===== src/rtl/aux_pkg.sv =====
// Shared types and encodings for the DP native AUX transaction engine.
package aux_pkg;

    typedef enum logic [2:0] {
        IDLE, COLLECT, SEND_HDR, SEND_DATA, WAIT_REPLY, RX_DATA, DRAIN, FAIL
    } aux_state_e;

    localparam logic [3:0] AUX_NATIVE_WR = 4'b1000;
    localparam logic [3:0] AUX_NATIVE_RD = 4'b1001;

    localparam logic [1:0] REPLY_ACK   = 2'b00;
    localparam logic [1:0] REPLY_NACK  = 2'b01;
    localparam logic [1:0] REPLY_DEFER = 2'b10;
    localparam logic [1:0] REPLY_ERR   = 2'b11;

    localparam logic [1:0] CR_CMD_WR = 2'b00;
    localparam logic [1:0] CR_CMD_RD = 2'b01;

    typedef struct packed {
        logic [1:0]  cmd;
        logic [19:0] addr;
        logic [7:0]  len;
    } cr_req_t;

endpackage


===== src/rtl/aux_byte_buf.sv =====
// Payload byte store shared by write retransmission and read reply capture.
module aux_byte_buf #(
    parameter int BUF_DEPTH = 16,
    parameter int IDX_W     = $clog2(BUF_DEPTH)
) (
    input  logic             clk,
    input  logic             rst,
    input  logic             wr_en,
    input  logic             wr_clr,
    input  logic [7:0]       wr_data,
    input  logic             rd_adv,
    input  logic             rd_rewind,
    output logic [7:0]       rd_data,
    output logic [IDX_W-1:0] wr_ptr,
    output logic [IDX_W-1:0] rd_ptr
);

    logic [BUF_DEPTH-1:0][7:0] mem;
    logic [IDX_W-1:0]          wr_idx;

    // wr_clr together with wr_en stores at slot 0, so a fresh fill needs no idle cycle
    assign wr_idx  = wr_clr ? '0 : wr_ptr;
    assign rd_data = mem[rd_ptr];

    always_ff @(posedge clk) begin
        if (wr_en)
            mem[wr_idx] <= wr_data;
    end

    always_ff @(posedge clk or posedge rst) begin
        if (rst) begin
            wr_ptr <= '0;
            rd_ptr <= '0;
        end else begin
            if (wr_en)
                wr_ptr <= wr_idx + 1'b1;
            else if (wr_clr)
                wr_ptr <= '0;
            if (rd_rewind)
                rd_ptr <= '0;
            else if (rd_adv)
                rd_ptr <= rd_ptr + 1'b1;
        end
    end

endmodule


===== src/rtl/aux_native_ctrl.sv =====
// Native AUX request/reply engine: builds the request stream, parses the reply,
// retries on DEFER or reply timeout and reports ack/failure to the CR FSM.
module aux_native_ctrl
    import aux_pkg::*;
#(
    parameter int MAX_RETRY     = 7,
    parameter int REPLY_TIMEOUT = 400,
    parameter int BUF_DEPTH     = 16
) (
    input  logic        clk,
    input  logic        rst,
    input  logic        cr_transaction_vld,
    input  logic [1:0]  cr_cmd,
    input  logic [19:0] cr_address,
    input  logic [7:0]  cr_len,
    input  logic [7:0]  cr_data,
    output logic        aux_tx_vld,
    output logic [7:0]  aux_tx_data,
    output logic        aux_tx_last,
    input  logic        aux_tx_rdy,
    input  logic        aux_rx_vld,
    input  logic [7:0]  aux_rx_data,
    input  logic        aux_rx_last,
    output logic        ctrl_ack_flag,
    output logic        ctrl_native_failed,
    output logic [7:0]  ctrl_rd_data,
    output logic        ctrl_rd_data_vld
);

    localparam int IDX_W = $clog2(BUF_DEPTH);
    localparam int TMR_W = $clog2(REPLY_TIMEOUT);
    localparam int RTY_W = $clog2(MAX_RETRY + 1);
    localparam logic [7:0]       LEN_MAX  = 8'(BUF_DEPTH - 1);
    localparam logic [TMR_W-1:0] TMR_LAST = TMR_W'(REPLY_TIMEOUT - 1);
    localparam logic [RTY_W-1:0] RTY_MAX  = RTY_W'(MAX_RETRY);

    aux_state_e       state, state_n;
    cr_req_t          req;
    logic [1:0]       hdr_idx;
    logic [TMR_W-1:0] timer;
    logic [RTY_W-1:0] retry_cnt;
    logic             ack_q;

    logic req_ld, hdr_clr, hdr_inc, tmr_clr, tmr_run, rty_clr, rty_inc, ack_set, take_retry;
    logic buf_wr_en, buf_wr_clr, buf_rd_adv, buf_rd_rewind;
    logic [7:0]       buf_wr_data, buf_rd_data, hdr_byte;
    logic [IDX_W-1:0] wr_ptr, rd_ptr, len_idx;
    logic             is_rd, tx_hs;

    assign len_idx     = req.len[IDX_W-1:0];
    assign is_rd       = (req.cmd == CR_CMD_RD);
    assign tx_hs       = aux_tx_vld & aux_tx_rdy;
    assign buf_wr_data = (state == RX_DATA) ? aux_rx_data : cr_data;

    aux_byte_buf #(.BUF_DEPTH(BUF_DEPTH), .IDX_W(IDX_W)) u_buf (
        .clk       (clk),
        .rst       (rst),
        .wr_en     (buf_wr_en),
        .wr_clr    (buf_wr_clr),
        .wr_data   (buf_wr_data),
        .rd_adv    (buf_rd_adv),
        .rd_rewind (buf_rd_rewind),
        .rd_data   (buf_rd_data),
        .wr_ptr    (wr_ptr),
        .rd_ptr    (rd_ptr)
    );

    always_comb begin
        hdr_byte = 8'h00;
        case (hdr_idx)
            2'd0: hdr_byte = {(is_rd ? AUX_NATIVE_RD : AUX_NATIVE_WR), req.addr[19:16]};
            2'd1: hdr_byte = req.addr[15:8];
            2'd2: hdr_byte = req.addr[7:0];
            2'd3: hdr_byte = req.len;
            default: hdr_byte = 8'h00;
        endcase
    end

    always_ff @(posedge clk or posedge rst) begin
        if (rst) begin
            state     <= IDLE;
            req       <= '0;
            hdr_idx   <= '0;
            timer     <= '0;
            retry_cnt <= '0;
            ack_q     <= 1'b0;
        end else begin
            state <= state_n;
            ack_q <= ack_set;
            if (req_ld)
                req <= {cr_cmd, cr_address, cr_len};
            if (hdr_clr)
                hdr_idx <= '0;
            else if (hdr_inc)
                hdr_idx <= hdr_idx + 1'b1;
            if (tmr_clr)
                timer <= '0;
            else if (tmr_run && timer != '1)
                timer <= timer + 1'b1;
            if (rty_clr)
                retry_cnt <= '0;
            else if (rty_inc)
                retry_cnt <= retry_cnt + 1'b1;
        end
    end

    always_comb begin
        state_n       = state;
        req_ld        = 1'b0;
        hdr_clr       = 1'b0;
        hdr_inc       = 1'b0;
        tmr_clr       = 1'b0;
        tmr_run       = 1'b0;
        rty_clr       = 1'b0;
        rty_inc       = 1'b0;
        ack_set       = 1'b0;
        take_retry    = 1'b0;
        buf_wr_en     = 1'b0;
        buf_wr_clr    = 1'b0;
        buf_rd_adv    = 1'b0;
        buf_rd_rewind = 1'b0;

        case (state)
            IDLE: begin
                if (cr_transaction_vld) begin
                    req_ld  = 1'b1;
                    rty_clr = 1'b1;
                    if (cr_len > LEN_MAX || cr_cmd[1]) begin
                        state_n = FAIL;
                    end else if (cr_cmd == CR_CMD_WR) begin
                        buf_wr_en  = 1'b1;
                        buf_wr_clr = 1'b1;
                        // single-byte write is already complete after byte 0
                        if (cr_len == 8'd0) begin
                            state_n       = SEND_HDR;
                            hdr_clr       = 1'b1;
                            buf_rd_rewind = 1'b1;
                        end else begin
                            state_n = COLLECT;
                        end
                    end else begin
                        state_n       = SEND_HDR;
                        hdr_clr       = 1'b1;
                        buf_rd_rewind = 1'b1;
                    end
                end
            end
            COLLECT: begin
                if (!cr_transaction_vld) begin
                    state_n = FAIL;
                end else begin
                    buf_wr_en = 1'b1;
                    if (wr_ptr == len_idx) begin
                        state_n       = SEND_HDR;
                        hdr_clr       = 1'b1;
                        buf_rd_rewind = 1'b1;
                    end
                end
            end
            SEND_HDR: begin
                if (tx_hs) begin
                    if (hdr_idx == 2'd3) begin
                        state_n = is_rd ? WAIT_REPLY : SEND_DATA;
                        tmr_clr = is_rd;
                    end else begin
                        hdr_inc = 1'b1;
                    end
                end
            end
            SEND_DATA: begin
                if (tx_hs) begin
                    buf_rd_adv = 1'b1;
                    if (rd_ptr == len_idx) begin
                        state_n = WAIT_REPLY;
                        tmr_clr = 1'b1;
                    end
                end
            end
            WAIT_REPLY: begin
                if (aux_rx_vld) begin
                    case (aux_rx_data[5:4])
                        REPLY_ACK: begin
                            if (is_rd) begin
                                state_n    = aux_rx_last ? FAIL : RX_DATA;
                                buf_wr_clr = 1'b1;
                            end else if (aux_rx_last) begin
                                state_n = IDLE;
                                ack_set = 1'b1;
                            end else begin
                                state_n = FAIL;
                            end
                        end
                        REPLY_DEFER: take_retry = 1'b1;
                        default:     state_n = FAIL;
                    endcase
                end else if (timer == TMR_LAST) begin
                    take_retry = 1'b1;
                end else begin
                    tmr_run = 1'b1;
                end
            end
            RX_DATA: begin
                if (aux_rx_vld) begin
                    buf_wr_en = 1'b1;
                    if (wr_ptr == len_idx) begin
                        state_n       = aux_rx_last ? DRAIN : FAIL;
                        buf_rd_rewind = 1'b1;
                    end else if (aux_rx_last) begin
                        state_n = FAIL;
                    end
                end
            end
            DRAIN: begin
                buf_rd_adv = 1'b1;
                if (rd_ptr == len_idx) begin
                    state_n = IDLE;
                    ack_set = 1'b1;
                end
            end
            FAIL: state_n = IDLE;
            default: state_n = IDLE;
        endcase

        // DEFER and timeout share one retry path; data is replayed from the buffer
        if (take_retry) begin
            if (retry_cnt == RTY_MAX) begin
                state_n = FAIL;
            end else begin
                state_n       = SEND_HDR;
                rty_inc       = 1'b1;
                hdr_clr       = 1'b1;
                buf_rd_rewind = 1'b1;
            end
        end
    end

    assign aux_tx_vld         = (state == SEND_HDR) || (state == SEND_DATA);
    assign aux_tx_data        = (state == SEND_HDR)  ? hdr_byte :
                                (state == SEND_DATA) ? buf_rd_data : 8'h00;
    assign aux_tx_last        = ((state == SEND_HDR) && hdr_idx == 2'd3 && is_rd) ||
                                ((state == SEND_DATA) && rd_ptr == len_idx);
    assign ctrl_ack_flag      = ack_q;
    assign ctrl_native_failed = (state == FAIL);
    assign ctrl_rd_data_vld   = (state == DRAIN);
    assign ctrl_rd_data       = (state == DRAIN) ? buf_rd_data : 8'h00;

endmodule


===== config.mk =====
export PLATFORM = ihp-sg13g2
export DESIGN_NAME = aux_native_ctrl
export DESIGN_NICKNAME = d
export VERILOG_FILES = /design/src/rtl/aux_pkg.sv /design/src/rtl/aux_byte_buf.sv /design/src/rtl/aux_native_ctrl.sv
export SDC_FILE = /design/constraint.sdc
export NUM_CORES = 1
export LEC_CHECK = 0
export BUFFER_PORTS_ARGS = -buffer_cell sg13g2_buf_2
export CAP_MARGIN = 20
export CORE_MARGIN = 20
export CORE_UTILIZATION = 50
export DETAILED_ROUTE_END_ITERATION = 16
export PLACE_DENSITY = 0.7
export SYNTH_ARGS = -nofsm -noshare
export SYNTH_HDL_FRONTEND = slang
export SYNTH_SLANG_ARGS = --single-unit
export TNS_END_PERCENT = 30

===== constraint.sdc =====
create_clock -name clk -period 3.2 [get_ports clk]
set_input_delay 0.16 -clock clk [delete_from_list [all_inputs] [get_ports clk]]
set_output_delay 0.16 -clock clk [all_outputs]
set_load 0.1 [all_outputs]

==> results.yml <==
yosys:
  yosysWarnings: 1
  yosys_most_used_dff: "dfrbpq_1"
  synth_area_um2: 16850
  netlist_instances: 752
  synth_area_per_cell_um2: 22.41
  ys_seq_area_frac: 0.5350
  ys_types: 38
  ys_ff_latch: 184
floorplanning:
  die_area_um2: 49990
  initial_core_util: 0.5173
  num_rows: 47
  coreArea_um2: 32580
  die_h_um: 223.6
  die_w_um: 223.6
  ios: 73
  n_tap_cell: 0
hold_path:
  whs_path_depth: 3
  hp-class: "in2reg"
  hp-start: "aux_tx_rdy"
worst_setup_path:
  r2r-start: "state[2]$_DFFE_PP0P_"
  arrival_ps: 2270
  cp_common_cell: "buf_1"
  critical_path_required_ps: 3040
  max_stage_delay_ps: 410
  endpoint_kind: "output pin"
  worstPathMaxFanout: 8
  crit_chain: "buf_1 -> buf_1 -> mux4_1 -> a22oi_1 -> and2_1 -> o21ai_1 -> buf_2"
  start_kind: "flop"
  cp_top_family: "buffers and inverters"
  crit_start: "u_buf.rd_ptr[2]$_DFFE_PP0P_"
  slowest_stage: "buf_1"
  path_class: "reg2out"
  reg2reg_slack_ps: 1170
  cp.depth: 7
  critPathBufInv: 3
  rr_worst_depth: 6
timing:
  slew-limit-headroom: 0.7249
  tightest_slew_ps: 689.9
  fin_crit_ps: 2434
  slew_violations: 0
  period_share: 0.7606
  hold_viol_final: 0
  setup_slack_ps: 766.1
  drv_fanout: 1
  hold-worst-slack_ps: 33.21
  timing.fmax_mhz: 410.9
  setup_viol: 0
  fin_worst_skew_ps: 4.692
  rsz0062_at_grt: "false"
  tns_ps: 0
clock_network:
  cts_tree: "done"
  clk_latency_ps: 370
  clk_transition_reported_paths_ps: 30
  cts_resized: 0
  cts-root-buf: "buf_8"
  clock-sinks: 184
  cts_buffers: 49
  cts_max_level: 5
  clk_path_buf_depth: 3
  post_cts.repair.setup_buffers: 0
routing:
  wl_metal2_um: 16630
  wl_per_cell_um: 31.20
  totalWireLength_um: 31950
  ant_nets: 0
  highest_layer: "Metal5"
  wl_metal4_um: 617
  num_vias: 6259
  post_drt_via_cell_ratio: 6.112
  drc: 0
  drtIter0Drc: 270
  wl_metal3_um: 14690
  dr.pass1.iters: 4
placed_design:
  dp_cells: 938
  place_area_um2: 18170
  place.gp.congestion: 0.5288
  post-place-ws_ps: 1167
  hpwl_um: 23460
  port_buffers: 72
global_route:
  grtUsageTotal: 0.08478
  grt_remaining_overflow: 0
  grt_max_degree: 17
  grt_pass1_wl_um: 48510
  antenna_found_initial: 0
  grt_pass1_vias: 6667
cells_and_area:
  stdcell_count: 1024
  layout_commonest_cell: "dfrbpq_1"
  areaGrowthSynthToFinish_pct: 19.86
  stdcell_area_um2: 20200
  layout-drive-gt1-share: 0.1270
  antennaDiodeCount: 0
  final_cell_mix: "dfrbpq_1, mux2_1, tiehi, buf_2, buf_1"
  nFillCells: 1522
  nets: 1070
  multi_input_area_um2: 7054
  regArea_um2: 9014
power:
  ir_drop_mv: 6.935
  power_leakage_nw: 925.0
  power_density_nw_per_um2: 457.6
run:
  maxCapViolCount: 0
run_status:
  status: "finished, violations left"
  violations: "max-fanout violations"
[where the power goes]
part           total (mW)  internal (mW)  switching, mW
sequential           4.44           4.11          0.328
clock                2.23           1.49          0.738
combinational        2.58           1.27           1.31
[cell type report]
cell class,instances,share of cell area
clock buffer,49,0.07448
clock inverter,8,0.002156
inverter,21,0.005750
multi-input combinational,477,0.3493
sequential,184,0.4463
tie,128,0.04600
timing repair buffer,157,0.07600
[worst register-to-register path, delay by kind of cell, from the launching register on]
kind / cells / stage delay, ps
mux: 1 / 280
simple gates: 5 / 1400
flops: 1 / 230
[per-layer routing]
metal	GRT usage	up-vias
Metal2	0.2027	2880
Metal3	0.1414	110
Metal1	-	3267
Metal4	0.001567	2
Metal5	0	-
[synthesized netlist by cell type (all sizes together) (7+ instances only)]
cell	count	share of area
dfrbpq	184	0.53
xor2	15	0.013
mux2	178	0.19
and2	14	0.0075
nand3	19	0.010
o21ai	26	0.014
nand4	7	0.0045
a22oi	18	0.012
nand2	32	0.014
xnor2	7	0.0060
buf	69	0.039
nor2b	21	0.012
inv	21	0.0069
mux4	33	0.075
nor2	47	0.021
a21oi	21	0.011
[state kept, by name, summed over array words and instances (netlist names)]
register / flops
u_buf.mem: 128
req: 26
timer: 9
len_idx: 4
u_buf.rd_ptr: 4
u_buf.wr_ptr: 4
retry_cnt: 3
state: 3
hdr_idx: 2
ctrl_ack_flag: 1
[kinds of logic after synthesis]
family	Yosys count	share of synthesized area
AO/OA/AOI/OAI	74	0.04432
XOR/XNOR	22	0.01895
buffers and inverters	90	0.04598
flip-flops	184	0.5350
multiplexers	211	0.2663
other	1	0.0004307
AND/OR/NAND/NOR	170	0.08905
[path summary, 6_finish.rpt]
kind                                             to
setup / recovery                     aux_tx_data[0]
hold / removal               hdr_idx[1]$_DFFE_PP0P_
setup reg to reg            u_buf.mem[79]$_DFFE_PP_
hold reg to reg                  req[6]$_DFFE_PP0P_
max in group asynchronous       req[19]$_DFFE_PP0P_
min in group asynchronous  retry_cnt[2]$_DFFE_PP0P_
[per-stage QoR]
stage	power, mW	util
6_report	9.241	0.6200
5_1_grt	9.582	0.6200
4_1_cts	9.241	0.6200
3_5_place_dp	6.984	0.5579
3_3_place_gp	6.949	0.5579
2_1_floorplan	6.473	-
[what timing repair did]
action | in CTS | in global routing
setup endpoints to repair | 0 | 0
hold endpoints to repair | 29 | 0
hold buffers | 29 | 0
(Power assumes the default switching activity.)
